This run uses the IHP SG13G2 PDK with a modified .lib file. The gates' delay, capacitance and power values were changed, so the results differ from those of the original IHP SG13G2. The other PDK files (.lef, .gds, wire RC) are unchanged.

### config.mk
export PLATFORM = ihp-sg13g2
export DESIGN_NAME = memory_port_arbiter
export DESIGN_NICKNAME = d
export VERILOG_FILES = /design/src/rtl/memory_port_arbiter_pkg.sv /design/src/rtl/memory_port_arbiter_arb2_select.sv /design/src/rtl/memory_port_arbiter.sv
export SDC_FILE = /design/constraint.sdc
export NUM_CORES = 1
export LEC_CHECK = 0
export BUFFER_PORTS_ARGS = -buffer_cell sg13g2_buf_2
export CAP_MARGIN = 0
export CORE_MARGIN = 24
export CORE_UTILIZATION = 46
export DETAILED_ROUTE_END_ITERATION = 6
export LIB_FILES = /design/modified/sg13g2_stdcell_typ_1p20V_25C.lib
export PLACE_DENSITY = 0.78
export SETUP_SLACK_MARGIN = 0.05
export SYNTH_ARGS = -nofsm -noshare
export SYNTH_HDL_FRONTEND = slang
export SYNTH_SLANG_ARGS = --single-unit
### constraint.sdc
create_clock -name clock -period 5.9 [get_ports clock]
set_input_delay 1.18 -clock clock [delete_from_list [all_inputs] [get_ports clock]]
set_output_delay 1.18 -clock clock [all_outputs]
set_load 0.03 [all_outputs]
### src/rtl/memory_port_arbiter_pkg.sv
// Shared types for memory_port_arbiter: FSM states, transaction owner and memory operation.
package memory_port_arbiter_pkg;

    typedef enum logic [1:0] {
        ST_IDLE,
        ST_ISSUE,
        ST_WAIT_RESP
    } state_e;

    typedef enum logic {
        OWNER_I,
        OWNER_D
    } owner_e;

    typedef enum logic {
        OP_READ,
        OP_WRITE
    } op_e;

endpackage

### src/rtl/memory_port_arbiter_arb2_select.sv
// Two-way requester chooser: d-side fixed priority, or alternate on ties when ROUND_ROBIN != 0.
module memory_port_arbiter_arb2_select
    import memory_port_arbiter_pkg::*;
#(
    parameter int unsigned ROUND_ROBIN = 0
) (
    input  logic   clock,
    input  logic   reset,
    input  logic   req_i,
    input  logic   req_d,
    input  logic   force_i,
    input  logic   grant,
    output owner_e owner
);

    owner_e last_q;
    owner_e last_d;

    always_comb begin
        owner = OWNER_D;
        if (req_i && !req_d) begin
            owner = OWNER_I;
        end else if (req_i && req_d) begin
            if (force_i) begin
                owner = OWNER_I;
            end else if ((ROUND_ROBIN != 0) && (last_q == OWNER_D)) begin
                owner = OWNER_I;
            end
        end
    end

    // Pointer remembers the side granted last; it moves only when a grant is made.
    always_comb begin
        last_d = last_q;
        if (grant) begin
            last_d = owner;
        end
    end

    always_ff @(posedge clock or posedge reset) begin
        if (reset) begin
            last_q <= OWNER_I;
        end else begin
            last_q <= last_d;
        end
    end

endmodule

### src/rtl/memory_port_arbiter.sv
// Shares one memory port between fetch (i) and load/store (d) with one outstanding transaction.
// Optional ARB_STARVE_GUARD_EN forces an i grant after STARVE_LIMIT consecutive contested d grants.
module memory_port_arbiter
    import memory_port_arbiter_pkg::*;
#(
    parameter int unsigned CORE            = 0,
    parameter int unsigned DATA_WIDTH      = 32,
    parameter int unsigned ADDRESS_BITS    = 20,
    parameter int unsigned ROUND_ROBIN     = 0,
    parameter int unsigned STARVE_LIMIT    = 4,
    parameter int unsigned SCAN_CYCLES_MIN = 0,
    parameter int unsigned SCAN_CYCLES_MAX = 1000
) (
    input  logic                    clock,
    input  logic                    reset,
    input  logic                    i_req_valid,
    input  logic [ADDRESS_BITS-1:0] i_req_address,
    output logic                    i_req_ready,
    output logic                    i_resp_valid,
    output logic [DATA_WIDTH-1:0]   i_resp_data,
    output logic [ADDRESS_BITS-1:0] i_resp_address,
    input  logic                    d_req_read,
    input  logic                    d_req_write,
    input  logic [ADDRESS_BITS-1:0] d_req_address,
    input  logic [DATA_WIDTH-1:0]   d_req_data,
    output logic                    d_req_ready,
    output logic                    d_resp_valid,
    output logic [DATA_WIDTH-1:0]   d_resp_data,
    output logic [ADDRESS_BITS-1:0] d_resp_address,
    output logic                    mem_read,
    output logic                    mem_write,
    output logic [ADDRESS_BITS-1:0] mem_address,
    output logic [DATA_WIDTH-1:0]   mem_data_out,
    input  logic                    mem_ready,
    input  logic                    mem_resp_valid,
    input  logic [DATA_WIDTH-1:0]   mem_resp_data,
    input  logic [ADDRESS_BITS-1:0] mem_resp_address,
    input  logic                    scan
);

    state_e                  state_q, state_d;
    owner_e                  owner_q, owner_d;
    op_e                     op_q, op_d;
    logic [ADDRESS_BITS-1:0] addr_q, addr_d;
    logic                    mem_read_q, mem_read_d;
    logic                    mem_write_q, mem_write_d;
    logic [ADDRESS_BITS-1:0] mem_address_q, mem_address_d;
    logic [DATA_WIDTH-1:0]   mem_data_out_q, mem_data_out_d;
    logic                    i_resp_valid_q, i_resp_valid_d;
    logic [DATA_WIDTH-1:0]   i_resp_data_q, i_resp_data_d;
    logic [ADDRESS_BITS-1:0] i_resp_address_q, i_resp_address_d;
    logic                    d_resp_valid_q, d_resp_valid_d;
    logic [DATA_WIDTH-1:0]   d_resp_data_q, d_resp_data_d;
    logic [ADDRESS_BITS-1:0] d_resp_address_q, d_resp_address_d;

    logic   d_req;
    logic   grant;
    logic   force_i;
    logic   take_write;
    owner_e sel;
    logic   unused_cfg;

    // Scan tracing is simulation-only; the configuration is kept for interface compatibility.
    assign unused_cfg = scan ^ (CORE > 0) ^ (SCAN_CYCLES_MIN > SCAN_CYCLES_MAX) ^ (STARVE_LIMIT > 0);

    assign d_req      = d_req_read | d_req_write;
    // No grant while a response pulse is on the outputs, so back-to-back grants are one cycle apart.
    assign grant      = !reset && (state_q == ST_IDLE) && !i_resp_valid_q && !d_resp_valid_q
                        && (i_req_valid || d_req);
    assign take_write = (sel == OWNER_D) && d_req_write;

    assign i_req_ready = grant && (sel == OWNER_I);
    assign d_req_ready = grant && (sel == OWNER_D);

    memory_port_arbiter_arb2_select #(
        .ROUND_ROBIN(ROUND_ROBIN)
    ) u_arb2_select (
        .clock  (clock),
        .reset  (reset),
        .req_i  (i_req_valid),
        .req_d  (d_req),
        .force_i(force_i),
        .grant  (grant),
        .owner  (sel)
    );

`ifdef ARB_STARVE_GUARD_EN
    localparam int unsigned STARVE_W = $clog2(STARVE_LIMIT + 1);
    logic [STARVE_W-1:0] starve_q, starve_d;

    assign force_i = (starve_q == STARVE_W'(STARVE_LIMIT));

    always_comb begin
        starve_d = starve_q;
        if (!i_req_valid || (grant && (sel == OWNER_I))) begin
            starve_d = '0;
        end else if (grant && !force_i) begin
            starve_d = starve_q + 1'b1;
        end
    end
`else
    assign force_i = 1'b0;
`endif

    always_comb begin
        state_d          = state_q;
        owner_d          = owner_q;
        op_d             = op_q;
        addr_d           = addr_q;
        mem_read_d       = mem_read_q;
        mem_write_d      = mem_write_q;
        mem_address_d    = mem_address_q;
        mem_data_out_d   = mem_data_out_q;
        i_resp_valid_d   = 1'b0;
        i_resp_data_d    = i_resp_data_q;
        i_resp_address_d = i_resp_address_q;
        d_resp_valid_d   = 1'b0;
        d_resp_data_d    = d_resp_data_q;
        d_resp_address_d = d_resp_address_q;
        case (state_q)
            ST_IDLE: begin
                if (grant) begin
                    owner_d        = sel;
                    op_d           = take_write ? OP_WRITE : OP_READ;
                    addr_d         = (sel == OWNER_D) ? d_req_address : i_req_address;
                    mem_read_d     = !take_write;
                    mem_write_d    = take_write;
                    mem_address_d  = addr_d;
                    mem_data_out_d = take_write ? d_req_data : '0;
                    state_d        = ST_ISSUE;
                end
            end
            ST_ISSUE: begin
                if (mem_ready) begin
                    mem_read_d     = 1'b0;
                    mem_write_d    = 1'b0;
                    mem_address_d  = '0;
                    mem_data_out_d = '0;
                    state_d        = (op_q == OP_WRITE) ? ST_IDLE : ST_WAIT_RESP;
                end
            end
            ST_WAIT_RESP: begin
                if (mem_resp_valid && (mem_resp_address == addr_q)) begin
                    if (owner_q == OWNER_I) begin
                        i_resp_valid_d   = 1'b1;
                        i_resp_data_d    = mem_resp_data;
                        i_resp_address_d = mem_resp_address;
                    end else begin
                        d_resp_valid_d   = 1'b1;
                        d_resp_data_d    = mem_resp_data;
                        d_resp_address_d = mem_resp_address;
                    end
                    state_d = ST_IDLE;
                end
            end
            default: state_d = ST_IDLE;
        endcase
    end

    always_ff @(posedge clock or posedge reset) begin
        if (reset) begin
            state_q          <= ST_IDLE;
            owner_q          <= OWNER_I;
            op_q             <= OP_READ;
            addr_q           <= '0;
            mem_read_q       <= 1'b0;
            mem_write_q      <= 1'b0;
            mem_address_q    <= '0;
            mem_data_out_q   <= '0;
            i_resp_valid_q   <= 1'b0;
            i_resp_data_q    <= '0;
            i_resp_address_q <= '0;
            d_resp_valid_q   <= 1'b0;
            d_resp_data_q    <= '0;
            d_resp_address_q <= '0;
`ifdef ARB_STARVE_GUARD_EN
            starve_q         <= '0;
`endif
        end else begin
            state_q          <= state_d;
            owner_q          <= owner_d;
            op_q             <= op_d;
            addr_q           <= addr_d;
            mem_read_q       <= mem_read_d;
            mem_write_q      <= mem_write_d;
            mem_address_q    <= mem_address_d;
            mem_data_out_q   <= mem_data_out_d;
            i_resp_valid_q   <= i_resp_valid_d;
            i_resp_data_q    <= i_resp_data_d;
            i_resp_address_q <= i_resp_address_d;
            d_resp_valid_q   <= d_resp_valid_d;
            d_resp_data_q    <= d_resp_data_d;
            d_resp_address_q <= d_resp_address_d;
`ifdef ARB_STARVE_GUARD_EN
            starve_q         <= starve_d;
`endif
        end
    end

    assign mem_read       = mem_read_q;
    assign mem_write      = mem_write_q;
    assign mem_address    = mem_address_q;
    assign mem_data_out   = mem_data_out_q;
    assign i_resp_valid   = i_resp_valid_q;
    assign i_resp_data    = i_resp_data_q;
    assign i_resp_address = i_resp_address_q;
    assign d_resp_valid   = d_resp_valid_q;
    assign d_resp_data    = d_resp_data_q;
    assign d_resp_address = d_resp_address_q;

endmodule
### ihp-sg13g2_excerpts/config.mk
# From ihp-sg13g2/config.mk (excerpt)
# The design's config.mk overrides what is set with ?=.
export DONT_USE_CELLS += \
sg13g2_lgcp_1 \
sg13g2_sighold \
sg13g2_slgcp_1 \
sg13g2_dfrbp_2
export IO_PLACER_V ?= Metal2
export IO_PLACER_H ?= Metal3
export CORE_MARGIN ?= 17.5
export PLACE_DENSITY ?= 0.65
export MIN_ROUTING_LAYER    ?= Metal2
export MAX_ROUTING_LAYER    ?= Metal5
### ihp-sg13g2_excerpts/tech.lef
# From ihp-sg13g2/lef/sg13g2_tech.lef (excerpt)
LAYER Metal2
  TYPE ROUTING ;
  DIRECTION VERTICAL ;
  PITCH 0.48 ;
  WIDTH 0.20 ;
END Metal2
LAYER Metal3
  TYPE ROUTING ;
  DIRECTION HORIZONTAL ;
  PITCH 0.42 ;
  WIDTH 0.20 ;
END Metal3
LAYER Metal4
  TYPE ROUTING ;
  DIRECTION VERTICAL ;
  PITCH 0.48 ;
  WIDTH 0.20 ;
END Metal4
LAYER Metal5
  TYPE ROUTING ;
  DIRECTION HORIZONTAL ;
  PITCH 0.42 ;
  WIDTH 0.20 ;
END Metal5
# From ihp-sg13g2/lef/sg13g2_stdcell.lef (excerpt)
SITE CoreSite
  CLASS CORE ;
  SIZE 0.48 BY 3.78 ;
END CoreSite
### ihp-sg13g2_excerpts/setRC.tcl
# From ihp-sg13g2/setRC.tcl (excerpt)
# kohm/um and pF/um, for estimates until the routed wires are extracted.
set_layer_rc -layer Metal2 -resistance 2.53519E-03 -capacitance 1.69121E-04
set_layer_rc -layer Metal3 -resistance 1.54329E-03 -capacitance 1.82832E-04
set_layer_rc -layer Metal4 -resistance 6.31424E-04 -capacitance 1.66454E-04
set_layer_rc -layer Metal5 -resistance 6.84051E-04 -capacitance 8.57431E-05
set_wire_rc -signal -resistance 2.07259E-03 -capacitance 1.73072E-04
set_wire_rc -clock -resistance 2.48603E-03 -capacitance 1.44812E-04
### ihp-sg13g2_excerpts/modified/cells.lib
/* modified .lib: these are not the original PDK's values */
/* An excerpt, not the whole library; the values are the modified ones that the flow read. It holds,
   for a selection of cell families, the type with the most instances after synthesis of run 1. Some
   cells of the worst setup path after synthesis of run 1 are included. Some of that path's arcs
   have their delay table, with only the index points near the path's slews and loads. Further
   tables are examples, with their first few index points only. Everything else is left out. */
/* /design/modified/sg13g2_stdcell_typ_1p20V_25C.lib (modified) */
library (sg13g2_stdcell_typ_1p20V_25C) {
  delay_model : table_lookup;
  capacitive_load_unit (1,pf);
  leakage_power_unit : "1pW";
  time_unit : "1ns";
  voltage_unit : "1V";
  input_threshold_pct_fall : 50;
  input_threshold_pct_rise : 50;
  nom_voltage : 1.2;
  output_threshold_pct_fall : 50;
  output_threshold_pct_rise : 50;
  slew_lower_threshold_pct_fall : 20;
  slew_lower_threshold_pct_rise : 20;
  slew_upper_threshold_pct_fall : 80;
  slew_upper_threshold_pct_rise : 80;
  power_lut_template (POWER_7x7ds1) {
    variable_1 : input_transition_time;
    variable_2 : total_output_net_capacitance;
  }
  lu_table_template (TIMING_DELAY_7x7ds1) {
    variable_1 : input_net_transition;
    variable_2 : total_output_net_capacitance;
  }
  power_lut_template (passive_POWER_7x1ds1) {
    variable_1 : input_transition_time;
  }
  cell (sg13g2_a21o_1) {
    area : 12.7008;
    cell_leakage_power : 85.4798;
    pin (X) {
      direction : "output";
      function : "((A1*A2)+B1)";
      max_capacitance : 0.3;
      timing () {
        related_pin : "A1";
        timing_sense : positive_unate;
        timing_type : combinational;
        cell_rise (TIMING_DELAY_7x7ds1) {
          index_1 ("0.0186, 0.0966");
          index_2 ("0.001, 0.0234, 0.039");
          values ( \
            "0.0993455, 0.186296, 0.240432", \
            "0.143471, 0.230575, 0.284685" \
          );
        }
      }
      internal_power () {
        related_pin : "B1";
        rise_power (POWER_7x7ds1) {
          index_1 ("0.0186, 0.0966, 0.174");
          index_2 ("0.001, 0.0234, 0.039");
          values ( \
            "0.00804497, 0.00858063, 0.00858248", \
            "0.00758668, 0.00804129, 0.0082139", \
            "0.0075958, 0.00789855, 0.00791853" \
          );
        }
      }
    }
    pin (A1) {
      direction : "input";
      capacitance : 0.00345133;
    }
    pin (A2) {
      direction : "input";
      capacitance : 0.00356532;
    }
    pin (B1) {
      direction : "input";
      capacitance : 0.00334217;
    }
  }
  cell (sg13g2_and4_1) {
    area : 14.5152;
    cell_leakage_power : 82.0309;
    pin (X) {
      direction : "output";
      function : "(A*B*C*D)";
      max_capacitance : 0.3;
      timing () {
        related_pin : "A";
        timing_sense : positive_unate;
        timing_type : combinational;
        cell_rise (TIMING_DELAY_7x7ds1) {
          index_1 ("0.0186, 0.0966");
          index_2 ("0.001, 0.0234");
          values ( \
            "0.113783, 0.19665", \
            "0.14386, 0.227413" \
          );
        }
      }
    }
    pin (A) {
      direction : "input";
      capacitance : 0.00229868;
    }
    pin (B) {
      direction : "input";
      capacitance : 0.00242092;
    }
    pin (C) {
      direction : "input";
      capacitance : 0.00241645;
    }
    pin (D) {
      direction : "input";
      capacitance : 0.00242418;
    }
  }
  cell (sg13g2_buf_1) {
    area : 7.2576;
    cell_leakage_power : 87.1504;
    pin (X) {
      direction : "output";
      function : "A";
      max_capacitance : 0.3;
      timing () {
        related_pin : "A";
        timing_sense : positive_unate;
        timing_type : combinational;
        cell_fall (TIMING_DELAY_7x7ds1) {
          index_1 ("0.0186, 0.0966");
          index_2 ("0.001, 0.0234, 0.039");
          values ( \
            "0.0537523, 0.110049, 0.145629", \
            "0.0871909, 0.144979, 0.180627" \
          );
        }
      }
    }
    pin (A) {
      direction : "input";
      capacitance : 0.00224076;
    }
  }
  cell (sg13g2_dfrbpq_1) {
    area : 48.9888;
    cell_leakage_power : 342.046;
    pin (Q) {
      direction : "output";
      function : "IQ";
      max_capacitance : 0.3;
      timing () {
        related_pin : "CLK";
        timing_sense : non_unate;
        timing_type : rising_edge;
        cell_rise (TIMING_DELAY_7x7ds1) {
          index_1 ("0.0186, 0.0966, 0.174");
          index_2 ("0.001, 0.0234");
          values ( \
            "0.184448, 0.261436", \
            "0.228782, 0.306448", \
            "0.259071, 0.336595" \
          );
        }
      }
    }
    pin (CLK) {
      direction : "input";
      capacitance : 0.00329592;
      internal_power () {
        rise_power (passive_POWER_7x1ds1) {
          index_1 ("0.0186, 0.0966, 0.174");
          values ( \
            "0.0109363, 0.0105539, 0.01058" \
          );
        }
      }
    }
    pin (D) {
      direction : "input";
      capacitance : 0.00168935;
    }
    pin (RESET_B) {
      direction : "input";
      capacitance : 0.00605313;
    }
    ff (IQ,IQN) {
      clear : "RESET_B'";
      clocked_on : "CLK";
      next_state : "D";
    }
  }
  cell (sg13g2_inv_1) {
    area : 5.4432;
    cell_leakage_power : 48.5125;
    pin (Y) {
      direction : "output";
      function : "!(A)";
      max_capacitance : 0.3;
      timing () {
        related_pin : "A";
        timing_sense : negative_unate;
        timing_type : combinational;
        cell_rise (TIMING_DELAY_7x7ds1) {
          index_1 ("0.0186, 0.0966, 0.174");
          index_2 ("0.001, 0.0234, 0.039");
          values ( \
            "0.0267341, 0.110366, 0.166578", \
            "0.0517834, 0.165593, 0.224045", \
            "0.0642971, 0.209339, 0.274608" \
          );
        }
      }
    }
    pin (A) {
      direction : "input";
      capacitance : 0.00346961;
    }
  }
  cell (sg13g2_mux2_1) {
    area : 18.144;
    cell_leakage_power : 140.413;
    pin (X) {
      direction : "output";
      function : "(!S*A0)+(S*A1)";
      max_capacitance : 0.3;
      timing () {
        related_pin : "A0";
        timing_sense : positive_unate;
        timing_type : combinational;
        cell_rise (TIMING_DELAY_7x7ds1) {
          index_1 ("0.0186, 0.0966");
          index_2 ("0.001, 0.0234");
          values ( \
            "0.103424, 0.195873", \
            "0.149915, 0.242799" \
          );
        }
      }
      internal_power () {
        related_pin : "S";
        rise_power (POWER_7x7ds1) {
          index_1 ("0.0186, 0.0966, 0.174");
          index_2 ("0.001, 0.0234, 0.039");
          values ( \
            "0.014069, 0.0146589, 0.0147015", \
            "0.0139274, 0.0144874, 0.014578", \
            "0.0138791, 0.0143293, 0.0144248" \
          );
        }
      }
    }
    pin (A0) {
      direction : "input";
      capacitance : 0.00319763;
    }
    pin (A1) {
      direction : "input";
      capacitance : 0.0033173;
    }
    pin (S) {
      direction : "input";
      capacitance : 0.00580786;
    }
  }
  cell (sg13g2_nand2_1) {
    area : 7.2576;
    cell_leakage_power : 55.247;
    pin (Y) {
      direction : "output";
      function : "!(A*B)";
      max_capacitance : 0.3;
    }
    pin (A) {
      direction : "input";
      capacitance : 0.00259734;
    }
    pin (B) {
      direction : "input";
      capacitance : 0.00268031;
    }
  }
  cell (sg13g2_nand3_1) {
    area : 9.072;
    pin (Y) {
      direction : "output";
      function : "!(A*B*C)";
      max_capacitance : 0.3;
      timing () {
        related_pin : "C";
        timing_sense : negative_unate;
        timing_type : combinational;
        cell_fall (TIMING_DELAY_7x7ds1) {
          index_1 ("0.0186, 0.0966");
          index_2 ("0.001, 0.0234");
          values ( \
            "0.0560081, 0.188663", \
            "0.081235, 0.219288" \
          );
        }
      }
    }
    pin (A) {
      direction : "input";
      capacitance : 0.00259179;
    }
    pin (B) {
      direction : "input";
      capacitance : 0.00270854;
    }
    pin (C) {
      direction : "input";
      capacitance : 0.00268125;
    }
  }
  cell (sg13g2_nor2_1) {
    area : 7.2576;
    cell_leakage_power : 78.7773;
    pin (Y) {
      direction : "output";
      function : "!(A+B)";
      max_capacitance : 0.3;
    }
    pin (A) {
      direction : "input";
      capacitance : 0.00255417;
    }
    pin (B) {
      direction : "input";
      capacitance : 0.00245201;
    }
  }
  cell (sg13g2_nor2b_1) {
    area : 9.072;
    pin (Y) {
      direction : "output";
      function : "!(A+!B_N)";
      max_capacitance : 0.3;
      timing () {
        related_pin : "A";
        timing_sense : negative_unate;
        timing_type : combinational;
        cell_rise (TIMING_DELAY_7x7ds1) {
          index_1 ("0.0186, 0.0966, 0.174");
          index_2 ("0.0234, 0.039, 0.0648");
          values ( \
            "0.13447, 0.206605, 0.325286", \
            "0.162688, 0.234914, 0.354046", \
            "0.189442, 0.262807, 0.381603" \
          );
        }
      }
    }
    pin (A) {
      direction : "input";
      capacitance : 0.00245572;
    }
    pin (B_N) {
      direction : "input";
      capacitance : 0.00190338;
    }
  }
  cell (sg13g2_o21ai_1) {
    area : 9.072;
    cell_leakage_power : 103.845;
    pin (Y) {
      direction : "output";
      function : "!((A1+A2)*B1)";
      max_capacitance : 0.3;
      timing () {
        related_pin : "A1";
        timing_sense : negative_unate;
        timing_type : combinational;
        cell_rise (TIMING_DELAY_7x7ds1) {
          index_1 ("0.0186, 0.0966");
          index_2 ("0.001, 0.0234, 0.039");
          values ( \
            "0.0641678, 0.214682, 0.317745", \
            "0.0915344, 0.245791, 0.349125" \
          );
        }
      }
    }
    pin (A1) {
      direction : "input";
      capacitance : 0.00404586;
    }
    pin (A2) {
      direction : "input";
      capacitance : 0.00400872;
    }
    pin (B1) {
      direction : "input";
      capacitance : 0.00385156;
    }
  }
  cell (sg13g2_or3_1) {
    area : 12.7008;
    cell_leakage_power : 67.0577;
    pin (X) {
      direction : "output";
      function : "(A+B+C)";
      max_capacitance : 0.3;
      timing () {
        related_pin : "A";
        timing_sense : positive_unate;
        timing_type : combinational;
        cell_rise (TIMING_DELAY_7x7ds1) {
          index_1 ("0.0186, 0.0966");
          index_2 ("0.001, 0.0234");
          values ( \
            "0.075531, 0.15467", \
            "0.123367, 0.202968" \
          );
        }
      }
    }
    pin (A) {
      direction : "input";
      capacitance : 0.00303525;
    }
    pin (B) {
      direction : "input";
      capacitance : 0.00295733;
    }
    pin (C) {
      direction : "input";
      capacitance : 0.0028116;
    }
  }
  cell (sg13g2_xnor2_1) {
    area : 14.5152;
    cell_leakage_power : 132.442;
    pin (Y) {
      direction : "output";
      function : "!(A^B)";
      max_capacitance : 0.3;
      timing () {
        related_pin : "A";
        timing_sense : non_unate;
        timing_type : combinational;
        cell_rise (TIMING_DELAY_7x7ds1) {
          index_1 ("0.0186, 0.0966");
          index_2 ("0.001, 0.0234, 0.039");
          values ( \
            "0.0614676, 0.210649, 0.312272", \
            "0.0925897, 0.246999, 0.349033" \
          );
        }
      }
    }
    pin (A) {
      direction : "input";
      capacitance : 0.00505961;
    }
    pin (B) {
      direction : "input";
      capacitance : 0.00457948;
    }
  }
}
# results with the modified .lib
### The excerpt's cells in the synthesized netlist of run 1

Cells by type:

| cell | number | total area (µm²) |
|---|---|---|
| dfrbpq_1 | 184 | 9,013.9 |
| mux2_1 | 104 | 1,887.0 |
| a21o_1 | 44 | 558.8 |
| inv_1 | 39 | 212.3 |
| nand2_1 | 26 | 188.7 |
| nand3_1 | 22 | 199.6 |
| buf_1 | 14 | 101.6 |
| xnor2_1 | 7 | 101.6 |
| nor2_1 | 6 | 43.5 |
| and4_1 | 3 | 43.5 |
| nor2b_1 | 2 | 18.1 |
| o21ai_1 | 2 | 18.1 |
| or3_1 | 1 | 12.7 |
| types not in the excerpt (17) | 105 | 1,497.4 |
| all cells | 559 | 13,897.1 |

### Worst setup path after synthesis of run 1, arc by arc

No wires, ideal clock.

| start of the path | value |
|---|---|
| path type | input to output |
| arrival at the input port | 1.1800 ns |

Arc by arc:

| cell | timing arc | edge in and out | slew at the input (ns) | output load (pF) | cell delay (ns) |
|---|---|---|---|---|---|
| buf_1 | A to X | rise to rise | 0.0000 | 0.0102 | 0.0701 |
| or3_1 | A to X | rise to rise | 0.0519 | 0.0028 | 0.1023 |
| nand3_1 | C to Y | rise to fall | 0.0293 | 0.0022 | 0.0667 |
| buf_1 | A to X | fall to fall | 0.0556 | 0.0060 | 0.0824 |
| buf_2 | A to X | fall to fall | 0.0306 | 0.0309 | 0.1091 |
| buf_1 | A to X | fall to fall | 0.0604 | 0.0348 | 0.1548 |
| nor2b_1 | A to Y | fall to rise | 0.1162 | 0.0300 | 0.2002 |

| at the end point | value |
|---|---|
| arrival time | 1.9655 ns |
| required time | 4.7200 ns |
| path slack | 2.7545 ns |

# results with the modified .lib
==> metrics.txt, run 1 <==
# TYPE chip_impl_metric gauge
chip_impl_info{name="status",value="finished, violations left"} 1
chip_impl_info{name="failed_checks",value="fanout limit"} 1
chip_impl_metric{name="design.final.nets",unit=""} 1065
chip_impl_metric{name="flow.area_growth_from_synthesis",unit="%"} 28.68
chip_impl_metric{name="finalCriticalPeriod",unit="ps"} 3288
chip_impl_metric{name="globalRouteTotalUtil",unit="%"} 8.669
chip_impl_metric{name="fanout_violations",unit=""} 1
chip_impl_metric{name="drt-vias-per-instance",unit=""} 5.683
chip_impl_metric{name="drt_wl_total",unit="mm"} 32.51
chip_impl_metric{name="timing.max_cap.violations",unit=""} 0
chip_impl_metric{name="grt_use_metal2",unit="%"} 20.26
chip_impl_info{name="tritoncts",value="built"} 1
chip_impl_metric{name="fin_setup_tns",unit="ps"} 0
chip_impl_info{name="critPathTopFamily",value="simple AND/OR/NAND/NOR gates"} 1
chip_impl_metric{name="initial_utilization",unit="%"} 47.02
chip_impl_metric{name="yosysUniqueCellTypes",unit=""} 30
chip_impl_metric{name="finalPower",unit="uW"} 3860
chip_impl_info{name="yosys-top-cells-area",value="sg13g2_dfrbpq_1 (65%), sg13g2_mux2_1 (14%), sg13g2_a21o_1 (4.0%)"} 1
chip_impl_info{name="layout.cells.most_common",value="sg13g2_buf_2"} 1
chip_impl_info{name="path_cells",value="buf_2 -> nor4_1 -> nand3_1 -> nor2_1 -> buf_2"} 1
chip_impl_metric{name="synth-seq-area-share",unit="%"} 64.86
chip_impl_metric{name="synthesis.area",unit="um2"} 13900
chip_impl_metric{name="cts.repair.resized",unit=""} 0
chip_impl_info{name="cts_root_buf",value="sg13g2_buf_8"} 1
chip_impl_metric{name="timing.clock.skew",unit="ps"} 5.500
chip_impl_metric{name="timing.slew.headroom",unit="%"} 88.31
chip_impl_metric{name="grt_use_metal3",unit="%"} 14.94
chip_impl_metric{name="drive_above_1_share",unit="%"} 36.74
chip_impl_metric{name="first_global_vias",unit=""} 5861
chip_impl_metric{name="detailed_place_hpwl",unit="mm"} 26.74
chip_impl_metric{name="slew_at_the_pin_with_the_worst_max_slew_slack",unit="ps"} 293.1
chip_impl_metric{name="synthesis.area_per_instance",unit="um2"} 24.86
chip_impl_info{name="grt_setup_unrepaired",value="false"} 1
chip_impl_metric{name="timing.critical_path.slowest_cell_delay",unit="ps"} 330
chip_impl_metric{name="place_area",unit="um2"} 16340
chip_impl_metric{name="die_width",unit="um"} 221.8
chip_impl_metric{name="die_area",unit="um2"} 49200
chip_impl_metric{name="core_area",unit="um2"} 29560
chip_impl_metric{name="final_max_tran_viols",unit=""} 0
chip_impl_metric{name="yosys_warnings",unit=""} 1
chip_impl_metric{name="critical_path.max_fanout",unit=""} 7
chip_impl_metric{name="grt_max_degree",unit=""} 17
chip_impl_metric{name="crit_required",unit="ps"} 4720
chip_impl_metric{name="route.detailed.drc",unit=""} 0
chip_impl_metric{name="tap_cells",unit=""} 0
chip_impl_metric{name="grt.metal4_usage",unit="%"} 0
chip_impl_metric{name="placement_rows",unit=""} 45
chip_impl_info{name="min-delay-path-class",value="flop to flop"} 1
chip_impl_metric{name="cts_made_buffers",unit=""} 49
chip_impl_metric{name="max_clock_freq",unit="GHz"} 0.3041
chip_impl_metric{name="grt_first_pass_wirelength",unit="mm"} 46.58
chip_impl_metric{name="ys_ff_latch",unit=""} 184
chip_impl_info{name="yosys.area.top_type",value="sg13g2_dfrbpq_1"} 1
chip_impl_info{name="busiest_metal_layer_after_global_routing",value="Metal2"} 1
chip_impl_info{name="critical_path.slowest_cell",value="sg13g2_nand3_1"} 1
chip_impl_metric{name="synth_top_area_share",unit="%"} 64.86
chip_impl_metric{name="globalRouteOverflowTotal",unit=""} 0
chip_impl_metric{name="crit_arrival",unit="ps"} 2110
chip_impl_metric{name="antenna_found_initial",unit=""} 0
chip_impl_metric{name="clock_latency",unit="ps"} 380
chip_impl_metric{name="drt_iter0_drc",unit=""} 243
chip_impl_info{name="critical_path.endpoint_type",value="primary output"} 1
chip_impl_metric{name="vdd_ir_drop_max",unit="mV"} 3.031
chip_impl_metric{name="cts_num_sinks",unit=""} 184
chip_impl_metric{name="htree_num_levels",unit=""} 5
chip_impl_metric{name="fin_area",unit="um2"} 17880
chip_impl_metric{name="netlist_instances",unit=""} 559
chip_impl_metric{name="num_vias",unit=""} 5336
chip_impl_metric{name="route.antenna.remaining_nets",unit=""} 0
chip_impl_metric{name="top_level_ports",unit=""} 294
chip_impl_metric{name="cts_post_setup_buffers_inserted",unit=""} 0
chip_impl_metric{name="report.final.hold_viol_count",unit=""} 0
chip_impl_metric{name="critical_path_buf_inv_count",unit=""} 2
chip_impl_info{name="worstSetupPathType",value="input port to primary output"} 1
chip_impl_metric{name="power-per-cell-area",unit="nW/um2"} 215.8
chip_impl_metric{name="dieHeight",unit="um"} 221.8
chip_impl_metric{name="drt_first_pass_iters",unit=""} 4
chip_impl_info{name="layout.cells.most_common_list",value="sg13g2_buf_2 (292), sg13g2_dfrbpq_1 (184), sg13g2_mux2_1 (104)"} 1
chip_impl_info{name="crit_path_start_kind",value="input port"} 1
chip_impl_metric{name="wire_per_inst",unit="um"} 34.62
chip_impl_metric{name="total_of_hold_buffers_inserted_after_clock_tree_synthesis",unit=""} 0
chip_impl_metric{name="ctsLongestPathBuffers",unit=""} 3
chip_impl_metric{name="setup_violations",unit=""} 0
chip_impl_metric{name="clk_pin_slew_worst_paths",unit="ps"} 30
chip_impl_metric{name="share_of_the_cycle_needed_by_the_critical_path_after_routing",unit="%"} 55.73
chip_impl_metric{name="diodes",unit=""} 0
chip_impl_metric{name="power.static_leakage",unit="uW"} 0.8175
chip_impl_metric{name="synth.net_count",unit=""} 691
chip_impl_metric{name="io_buffer_count",unit=""} 292
chip_impl_metric{name="routabilityCongestion",unit=""} 0.6007
chip_impl_info{name="crit_top_cell",value="sg13g2_buf_2"} 1
==> stage by stage <==
stage	worst slack, ps	instances	util (%)	hold slack (ps)
floorplan	1969	559	-	313.7
global placement	2475	882	55.27	311.4
detailed placement	2439	882	55.27	315.8
CTS	2623	939	60.51	327.8
global route	2551	939	60.51	344.2
finish	2612	939	60.51	322.5
==> power by group <==
group          internal, uW  switching, uW  total (uW)
registers              1980           91.1        2080
clock network           721            404        1130
logic                   261            396         658
total                  2970            892        3860
==> flip-flops by register name, summed over array words and instances (netlist names), 2 cells and up <==
name,cells
d_resp_data,32
i_resp_data,32
mem_data_out,32
addr_q,20
d_resp_address,20
i_resp_address,20
mem_address,20
state_q,2
==> per-layer routing <==
| layer | vias up | wire, um |
|---|---|---|
| Metal3 | 45 | 15860 |
| Metal5 | - | 0 |
| Metal1 | 2856 | - |
| Metal4 | 0 | 490 |
| Metal2 | 2435 | 16150 |
==> area by class of cell <==
| cell class | instances | area [um2] |
|---|---|---|
| Clock buffer | 49 | 1504 |
| Sequential cell | 184 | 9014 |
| Multi-Input combinational cell | 301 | 3981 |
| Timing Repair Buffer | 358 | 3128 |
| Inverter | 39 | 214.1 |
| Fill cell | 1420 | 11670 |
| Clock inverter | 8 | 43.55 |
==> worst min-delay path, cell delays in order (launching register included) <==
cell and delay, ps:
sg13g2_dfrbpq_1 210, sg13g2_nand2_1 40, sg13g2_o21ai_1 40
==> logic make-up (layout without fill, tap and decap cells) <==
group / after synthesis / after routing / synth area share [%]
multiplexers: 104 / 104 / 13.58
flip-flops: 184 / 184 / 64.86
AO/OA/AOI/OAI: 101 / 101 / 8.203
AND/OR/NAND/NOR: 82 / 82 / 5.392
XOR/XNOR: 14 / 14 / 1.462
buffers and inverters: 74 / 454 / 6.502
==> worst paths after layout <==
| check | from | endpoint | slack [ps] | depth (start not counted) |
|---|---|---|---|---|
| max in group asynchronous | reset | mem_data_out[31] | 3440 | 7 |
| setup reg to reg | addr_q[17] | d_resp_data[26] | 3490 | 10 |
| min in group asynchronous | reset | d_resp_address[7] | 1110 | 2 |
| hold / removal | mem_read | mem_read | 320 | 2 |
| setup / recovery | reset | i_req_ready | 2610 | 5 |
| hold reg to reg | mem_read | mem_read | 320 | 2 |
==> cell usage after synthesis <==
| library cell | n |
|---|---|
| sg13g2_nor3_2 | 1 |
| sg13g2_nand4_1 | 5 |
| sg13g2_nand2_1 | 26 |
| sg13g2_or3_1 | 1 |
| sg13g2_nor2b_1 | 2 |
| sg13g2_nor4_2 | 1 |
| sg13g2_nand2b_1 | 8 |
| sg13g2_a221oi_1 | 1 |
| sg13g2_nor3_1 | 2 |
| sg13g2_nor4_1 | 2 |
| sg13g2_nand3_1 | 22 |
| sg13g2_buf_8 | 1 |
| sg13g2_buf_1 | 14 |
| sg13g2_inv_1 | 39 |
| sg13g2_xor2_1 | 7 |
| sg13g2_and2_1 | 1 |
| sg13g2_a21oi_1 | 21 |
| sg13g2_mux2_1 | 104 |
| sg13g2_buf_4 | 4 |
| sg13g2_and3_1 | 1 |
| sg13g2_and4_2 | 1 |
| sg13g2_and4_1 | 3 |
| sg13g2_a22oi_1 | 33 |
| sg13g2_buf_16 | 10 |
| sg13g2_o21ai_1 | 2 |
| sg13g2_buf_2 | 6 |
| sg13g2_dfrbpq_1 | 184 |
| sg13g2_xnor2_1 | 7 |
| sg13g2_nor2_1 | 6 |
| sg13g2_a21o_1 | 44 |
No activity file was read; power rests on OpenSTA's default activity.
==> run 2: changes to the inputs <==
--- a/config.mk
+++ b/config.mk
@@ -5,10 +5,11 @@
 export SDC_FILE = /design/constraint.sdc
 export NUM_CORES = 1
 export LEC_CHECK = 0
+export ABC_AREA = 1
 export BUFFER_PORTS_ARGS = -buffer_cell sg13g2_buf_2
 export CAP_MARGIN = 0
 export CORE_MARGIN = 24
-export CORE_UTILIZATION = 46
+export CORE_UTILIZATION = 47
 export DETAILED_ROUTE_END_ITERATION = 6
 export LIB_FILES = /design/modified/sg13g2_stdcell_typ_1p20V_25C.lib
 export PLACE_DENSITY = 0.78
==> constraint.sdc (replaced) <==
create_clock -name clock -period 2.8 [get_ports clock]
set_input_delay 0.56 -clock clock [delete_from_list [all_inputs] [get_ports clock]]
set_output_delay 0.56 -clock clock [all_outputs]
set_load 0.03 [all_outputs]
# results with the modified .lib
==> run 2 against run 1 <==
Highest routed layer unchanged. Critical endpoint unchanged. Hold slack worse by 3.8 ps. Count of clock-buffer cells in the layout unchanged. First-iteration DRC count up 49%. Sequential power up 110%. The run still ends with fanout limit unresolved. Die area up 7.3%. Total power up 110%. Largest power group unchanged. Synthesized area up 12%. Via count up 36%.
==> metrics.txt, run 2 <==
# TYPE chip_impl_metric gauge
chip_impl_metric{name="core_area",unit="um2"} 32230
chip_impl_metric{name="routabilityCongestion",unit=""} 0.5685
chip_impl_metric{name="diodes",unit=""} 0
chip_impl_metric{name="power.net_switching",unit="uW"} 1999
chip_impl_metric{name="placed_cells_incl_taps",unit=""} 1274
chip_impl_metric{name="die_area",unit="um2"} 52790
chip_impl_metric{name="fanout_violations",unit=""} 1
chip_impl_metric{name="crit_arrival",unit="ps"} 1500
chip_impl_info{name="synthMostInstantiatedCell",value="sg13g2_nand2_1"} 1
chip_impl_metric{name="num_vias",unit=""} 7283
chip_impl_metric{name="power.static_leakage",unit="uW"} 0.8554
chip_impl_metric{name="drt_wl_total",unit="mm"} 37.44
chip_impl_metric{name="synthesis.area",unit="um2"} 15530
chip_impl_info{name="tritoncts",value="built"} 1
chip_impl_info{name="min-delay-path-class",value="flop to flop"} 1
chip_impl_metric{name="clock_latency",unit="ps"} 380
chip_impl_metric{name="synth-seq-area-share",unit="%"} 58.05
chip_impl_metric{name="power-per-cell-area",unit="nW/um2"} 418.4
chip_impl_metric{name="crit_required",unit="ps"} 2240
chip_impl_metric{name="cts_made_buffers",unit=""} 49
chip_impl_metric{name="seqPwrFrac",unit="%"} 53.0
chip_impl_info{name="worstSetupPathType",value="input port to primary output"} 1
chip_impl_metric{name="first_global_vias",unit=""} 7675
chip_impl_metric{name="routed-wl-metal4",unit="mm"} 1.085
chip_impl_metric{name="total_of_hold_buffers_inserted_after_clock_tree_synthesis",unit=""} 0
chip_impl_metric{name="max_clock_freq",unit="GHz"} 0.4849
chip_impl_metric{name="drt_first_pass_iters",unit=""} 5
chip_impl_info{name="yosys-top-cells-area",value="sg13g2_dfrbpq_1 (58%), sg13g2_nand2_1 (14%), sg13g2_nand3_1 (7.5%)"} 1
chip_impl_metric{name="power.combinational.fraction",unit="%"} 17.9
chip_impl_info{name="grt_setup_unrepaired",value="false"} 1
chip_impl_info{name="critical_path.endpoint_type",value="primary output"} 1
chip_impl_metric{name="final_max_tran_viols",unit=""} 0
chip_impl_metric{name="htree_num_levels",unit=""} 5
chip_impl_metric{name="ctsLongestPathBuffers",unit=""} 3
chip_impl_info{name="critical_path.slowest_cell",value="sg13g2_inv_1"} 1
chip_impl_info{name="crit_path_start_kind",value="input port"} 1
chip_impl_metric{name="finalCriticalPeriod",unit="ps"} 2062
chip_impl_metric{name="top_level_ports",unit=""} 294
chip_impl_metric{name="yosys_warnings",unit=""} 1
chip_impl_metric{name="wire_length_on_metal3",unit="mm"} 17.96
chip_impl_metric{name="yosysUniqueCellTypes",unit=""} 27
chip_impl_metric{name="timing.slew.headroom",unit="%"} 87.56
chip_impl_metric{name="drive_above_1_share",unit="%"} 29.23
chip_impl_metric{name="drt-vias-per-instance",unit=""} 5.472
chip_impl_metric{name="globalRouteOverflowTotal",unit=""} 0
chip_impl_metric{name="cts.repair.resized",unit=""} 0
chip_impl_metric{name="critical_path.max_fanout",unit=""} 8
chip_impl_metric{name="slew_at_the_pin_with_the_worst_max_slew_slack",unit="ps"} 312.0
chip_impl_metric{name="antenna_found_initial",unit=""} 0
chip_impl_metric{name="dieHeight",unit="um"} 229.8
chip_impl_metric{name="clock_power_share",unit="%"} 29.1
chip_impl_metric{name="ys_ff_latch",unit=""} 184
chip_impl_info{name="yosys.area.top_type",value="sg13g2_dfrbpq_1"} 1
chip_impl_metric{name="report.final.hold_viol_count",unit=""} 0
chip_impl_metric{name="cts_num_sinks",unit=""} 184
chip_impl_metric{name="route.detailed.drc",unit=""} 0
chip_impl_info{name="synth-main-ff-cell",value="sg13g2_dfrbpq_1"} 1
chip_impl_metric{name="share_of_the_cycle_needed_by_the_critical_path_after_routing",unit="%"} 73.66
chip_impl_metric{name="p_sw_share",unit="%"} 24.38
chip_impl_info{name="layout.cells.most_common_list",value="sg13g2_nand2_1 (294), sg13g2_buf_2 (293), sg13g2_dfrbpq_1 (184)"} 1
chip_impl_metric{name="clk_pin_slew_worst_paths",unit="ps"} 30
chip_impl_metric{name="synthesis.area_per_instance",unit="um2"} 16.66
chip_impl_metric{name="design.final.nets",unit=""} 1457
chip_impl_metric{name="vdd_ir_drop_max",unit="mV"} 13.89
chip_impl_metric{name="timing.max_cap.violations",unit=""} 0
chip_impl_metric{name="timing.critical_path.slowest_cell_delay",unit="ps"} 220
chip_impl_metric{name="finalPower",unit="uW"} 8197
chip_impl_metric{name="flow.area_growth_from_synthesis",unit="%"} 26.16
chip_impl_metric{name="grt_first_pass_wirelength",unit="mm"} 54.99
chip_impl_metric{name="grt_max_degree",unit=""} 17
chip_impl_metric{name="setup_violations",unit=""} 0
chip_impl_metric{name="drt_iter0_drc",unit=""} 362
chip_impl_metric{name="synth.net_count",unit=""} 1064
chip_impl_info{name="commonest_cells_in_the_netlist",value="sg13g2_nand2_1 (294), sg13g2_dfrbpq_1 (184), sg13g2_nand3_1 (128)"} 1
chip_impl_metric{name="globalRouteTotalUtil",unit="%"} 9.302
chip_impl_metric{name="tap_cells",unit=""} 0
chip_impl_metric{name="fin_setup_tns",unit="ps"} 0
chip_impl_info{name="path_cells",value="buf_2 -> nor3_1 -> nand2_1 -> nor2_1 -> inv_1 -> nor2_1 -> buf_2"} 1
chip_impl_metric{name="p_int",unit="uW"} 6197
chip_impl_metric{name="detailed_place_hpwl",unit="mm"} 30.94
chip_impl_metric{name="metal2Wirelength",unit="mm"} 18.39
chip_impl_metric{name="route.antenna.remaining_nets",unit=""} 0
chip_impl_info{name="cts_root_buf",value="sg13g2_buf_8"} 1
chip_impl_info{name="failed_checks",value="fanout limit"} 1
chip_impl_info{name="layout.cells.most_common",value="sg13g2_nand2_1"} 1
chip_impl_metric{name="timing.clock.skew",unit="ps"} 4.575
chip_impl_metric{name="wire_per_inst",unit="um"} 28.13
chip_impl_metric{name="synth_top_area_share",unit="%"} 58.05
chip_impl_metric{name="netlist_instances",unit=""} 932
chip_impl_metric{name="die_width",unit="um"} 229.8
chip_impl_metric{name="cts_post_setup_buffers_inserted",unit=""} 0
chip_impl_info{name="status",value="finished, violations left"} 1
chip_impl_metric{name="io_buffer_count",unit=""} 292
chip_impl_metric{name="placement_rows",unit=""} 47
chip_impl_metric{name="final_cells",unit=""} 1331
chip_impl_metric{name="initial_utilization",unit="%"} 48.17
-- run 2: cell count changes after synthesis, moves of 18 or more --
cell / delta
sg13g2_a21o_1: -44
sg13g2_nand3_1: +106
sg13g2_nand2_1: +268
sg13g2_a21oi_1: -18
sg13g2_mux2_1: -104
sg13g2_o21ai_1: +52
sg13g2_nor2b_1: +19
sg13g2_nor2_1: +37
sg13g2_nand2b_1: +33
sg13g2_a22oi_1: -33
-- run 2: layout make-up --
type                            count  area, um2
Clock buffer                       49       1504
Clock inverter                      8      43.55
Fill cell                        1729      12640
Inverter                           63      406.4
Multi-Input combinational cell    629       5195
Sequential cell                   184       9014
Timing Repair Buffer              398       3427
-- run 2: power groups by stage --
stage	combinational [uW]	sequential (uW)	clock, uW
finish	1460	4350	2390
CTS	1480	4350	2420
global placement	1450	4370	0
global route	1610	4380	2530
floorplan	707	4630	0
detailed placement	1480	4370	0
-- run 2: worst max-delay path, delay by kind of cell --
family	cells	cell delay, ps
buffers and inverters	3	450
and+or+nand+nor	4	490
-- run 2: kinds of logic (layout without fill, tap and decap cells) --
kind of cell              after synthesis  in the layout  share of synthesized area (%)
and+or+nand+nor                       566            566                          29.56
DFF                                   184            184                          58.05
buffers and inverters                 119            518                          8.495
AOI/OAI and AO/OA                      57             57                          3.330
xor gates and xnor gates                6              6                         0.5609
-- run 2: metrics by stage --
step	hold WS [ps]	setup WS, ps	utilization [%]	cell area, um2
after detailed placement	312.7	595.1	55.97	18040
after CTS	323.9	683.9	60.77	19590
final	318.7	737.5	60.77	19590
after floorplan	325.4	705.8	-	15530
after global routing	335.0	549.1	60.77	19590
after global placement	309.4	625.4	55.97	18040
-- run 2: metal layers --
metal / vias to the layer above / part of all wire [%] / global-route usage (%)
Metal5: - / 0 / 0
Metal4: 0 / 2.9 / 0.1424
Metal3: 136 / 48 / 15.99
Metal2: 3257 / 49 / 21.65
Metal1: 3890 / - / -
-- run 2: path summary, 6_finish.rpt --
| path | start | to | slack, ps | cells past startpoint |
|---|---|---|---|---|
| max | reset | i_req_ready | 740 | 7 |
| min | i_resp_address[10] | i_resp_address[10] | 320 | 2 |
| max reg2reg | i_resp_valid | mem_data_out[15] | 1050 | 12 |
| min reg2reg | i_resp_address[10] | i_resp_address[10] | 320 | 2 |
| max in group asynchronous | reset | d_resp_data[10] | 1550 | 5 |
| min in group asynchronous | reset | i_resp_address[1] | 450 | 2 |
==> run 3: changes to the inputs <==
--- a/config.mk
+++ b/config.mk
@@ -9,10 +9,10 @@
 export BUFFER_PORTS_ARGS = -buffer_cell sg13g2_buf_2
 export CAP_MARGIN = 0
 export CORE_MARGIN = 24
-export CORE_UTILIZATION = 47
+export CORE_UTILIZATION = 52
 export DETAILED_ROUTE_END_ITERATION = 6
 export LIB_FILES = /design/modified/sg13g2_stdcell_typ_1p20V_25C.lib
-export PLACE_DENSITY = 0.78
+export PLACE_DENSITY = 0.82
 export SETUP_SLACK_MARGIN = 0.05
 export SYNTH_ARGS = -nofsm -noshare
 export SYNTH_HDL_FRONTEND = slang
==> constraint.sdc (replaced) <==
create_clock -name clock -period 2.1 [get_ports clock]
set_input_delay 0.42 -clock clock [delete_from_list [all_inputs] [get_ports clock]]
set_output_delay 0.42 -clock clock [all_outputs]
set_load 0.03 [all_outputs]
# results with the modified .lib
==> run 3 against run 2 <==
The run still ends with fanout limit unresolved. Critical path depth down 1. Clock power rose by 33%. Count of clock-buffer cells in the layout did not move. Routed wire length up 0.11%. Via count is 1.7% higher.
==> metrics.txt, run 3 (synthesized netlist as in run 2, its figures left out) <==
# TYPE chip_impl_metric gauge
chip_impl_metric{name="globalRouteTotalUtil",unit="%"} 10.08
chip_impl_metric{name="finalPower",unit="uW"} 10950
chip_impl_metric{name="multi_input_logic_area",unit="um2"} 5195
chip_impl_metric{name="detailed_place_hpwl",unit="mm"} 30.71
chip_impl_info{name="cts_root_buf",value="sg13g2_buf_8"} 1
chip_impl_metric{name="sequential_cell_area",unit="um2"} 9014
chip_impl_metric{name="n_fill_cell",unit=""} 1416
chip_impl_metric{name="crit_arrival",unit="ps"} 1310
chip_impl_metric{name="crit_required",unit="ps"} 1680
chip_impl_metric{name="drt-vias-per-instance",unit=""} 5.526
chip_impl_metric{name="total_of_hold_buffers_inserted_after_clock_tree_synthesis",unit=""} 0
chip_impl_metric{name="io_buffer_count",unit=""} 292
chip_impl_info{name="path_cells",value="nor3_1 -> nand2_1 -> nor2_1 -> inv_1 -> nor2_1 -> buf_2"} 1
chip_impl_metric{name="num_vias",unit=""} 7410
chip_impl_metric{name="route.antenna.remaining_nets",unit=""} 0
chip_impl_info{name="worstSetupPathType",value="flop to primary output"} 1
chip_impl_metric{name="drt_wl_total",unit="mm"} 37.48
chip_impl_metric{name="cts.repair.resized",unit=""} 0
chip_impl_metric{name="flow.area_growth_from_synthesis",unit="%"} 27.00
chip_impl_info{name="min-delay-path-class",value="input port to flop"} 1
chip_impl_metric{name="clock_latency",unit="ps"} 380
chip_impl_metric{name="placement_rows",unit=""} 45
chip_impl_metric{name="cts_num_sinks",unit=""} 184
chip_impl_metric{name="globalRouteOverflowTotal",unit=""} 0
chip_impl_info{name="critical_path.endpoint_type",value="primary output"} 1
chip_impl_metric{name="finalCriticalPeriod",unit="ps"} 1726
chip_impl_metric{name="ctsLongestPathBuffers",unit=""} 3
chip_impl_metric{name="share_of_the_cycle_needed_by_the_critical_path_after_routing",unit="%"} 82.18
chip_impl_metric{name="timing.critical_path.slowest_cell_delay",unit="ps"} 240
chip_impl_metric{name="cts_post_setup_buffers_inserted",unit=""} 0
chip_impl_info{name="crit_path_start_kind",value="flop"} 1
chip_impl_metric{name="drt_iter0_drc",unit=""} 365
chip_impl_metric{name="design.final.nets",unit=""} 1467
chip_impl_metric{name="clk_pin_slew_worst_paths",unit="ps"} 30
chip_impl_metric{name="drive_above_1_share",unit="%"} 29.98
chip_impl_metric{name="placed_cells_incl_taps",unit=""} 1284
chip_impl_metric{name="critical_path.max_fanout",unit=""} 5
chip_impl_info{name="critPathTopFamily",value="simple AND/OR/NAND/NOR gates"} 1
chip_impl_metric{name="die_area",unit="um2"} 48750
chip_impl_metric{name="first_global_vias",unit=""} 7670
chip_impl_metric{name="cts_made_buffers",unit=""} 49
chip_impl_metric{name="dieHeight",unit="um"} 220.8
chip_impl_metric{name="diodes",unit=""} 0
chip_impl_metric{name="top_level_ports",unit=""} 294
chip_impl_metric{name="timing.slew.headroom",unit="%"} 88.48
chip_impl_info{name="failed_checks",value="fanout limit"} 1
chip_impl_metric{name="antenna_found_initial",unit=""} 0
chip_impl_metric{name="initial_utilization",unit="%"} 52.83
chip_impl_metric{name="tap_cells",unit=""} 0
chip_impl_metric{name="report.final.hold_viol_count",unit=""} 0
chip_impl_metric{name="route.detailed.drc",unit=""} 0
chip_impl_info{name="grt_setup_unrepaired",value="false"} 1
chip_impl_metric{name="fin_setup_tns",unit="ps"} 0
chip_impl_info{name="crit_top_cell",value="sg13g2_nor2_1"} 1
chip_impl_metric{name="grt_max_degree",unit=""} 17
chip_impl_metric{name="timing.max_cap.violations",unit=""} 0
chip_impl_metric{name="final_max_tran_viols",unit=""} 0
chip_impl_metric{name="grt_first_pass_wirelength",unit="mm"} 55.43
chip_impl_info{name="layout.cells.most_common",value="sg13g2_buf_2"} 1
chip_impl_info{name="status",value="finished, violations left"} 1
chip_impl_info{name="critical_path.slowest_cell",value="sg13g2_dfrbpq_1"} 1
chip_impl_metric{name="routabilityCongestion",unit=""} 0.6093
chip_impl_metric{name="timing.clock.skew",unit="ps"} 9.424
chip_impl_metric{name="drt_first_pass_iters",unit=""} 5
chip_impl_metric{name="power.static_leakage",unit="uW"} 0.6856
chip_impl_metric{name="setup_violations",unit=""} 0
chip_impl_metric{name="core_area",unit="um2"} 29390
chip_impl_info{name="tritoncts",value="built"} 1
chip_impl_metric{name="die_width",unit="um"} 220.8
chip_impl_metric{name="htree_num_levels",unit=""} 5
chip_impl_metric{name="slew_at_the_pin_with_the_worst_max_slew_slack",unit="ps"} 288.7
chip_impl_metric{name="critical_path_buf_inv_count",unit=""} 2
chip_impl_metric{name="max_clock_freq",unit="GHz"} 0.5794
chip_impl_metric{name="vdd_ir_drop_max",unit="mV"} 8.866
chip_impl_metric{name="final_cells",unit=""} 1341
chip_impl_metric{name="power-per-cell-area",unit="nW/um2"} 555.1
chip_impl_metric{name="fanout_violations",unit=""} 1
chip_impl_metric{name="wire_per_inst",unit="um"} 27.95
chip_impl_info{name="layout.cells.most_common_list",value="sg13g2_buf_2 (303), sg13g2_nand2_1 (294), sg13g2_dfrbpq_1 (184)"} 1
==> run 3: power by group <==
part / switching, uW / internal (uW) / total [uW]
Sequential: 250 / 5550 / 5800
Clock: 1150 / 2030 / 3180
Combinational: 1280 / 695 / 1970
Total: 2680 / 8270 / 10900
==> run 3: path summary, 6_finish.rpt <==
path	from	endpoint	slack [ps]	cells past startpoint
hold / removal	d_req_write	mem_read	220	2
setup / recovery	i_resp_valid	i_req_ready	370	6
setup reg to reg	state_q[1]	d_resp_data[10]	580	10
hold reg to reg	i_resp_data[21]	i_resp_data[21]	320	2
min in group asynchronous	reset	i_resp_address[19]	300	2
max in group asynchronous	reset	i_resp_address[16]	1110	5
==> run 3: per-layer routing <==
metal,up-vias,global-route usage [%],wire (um)
Metal1,3901,-,-
Metal2,3368,24.35,19050
Metal3,141,16.68,17450
Metal4,0,0.09102,978
Metal5,-,0,0
==> run 3: final cells by class <==
type,count,area share [%]
clock inverters,8,0.2208
flip-flops and latches,184,45.71
repair buffers,408,18.04
clock buffers,49,7.627
multi-input cells,629,26.34
inverters,63,2.061
==> run 3: metrics by stage <==
step                hold slack (ps)  instance area, um2  worst slack [ps]  utilization [%]
floorplan                     325.4               15530             145.8                -
global placement              309.3               18170             376.4            61.83
detailed placement            312.8               18170             329.3            61.83
CTS                           198.9               19720             336.7            67.09
global route                  201.4               19720             212.6            67.09
finish                        219.7               19720             374.2            67.09
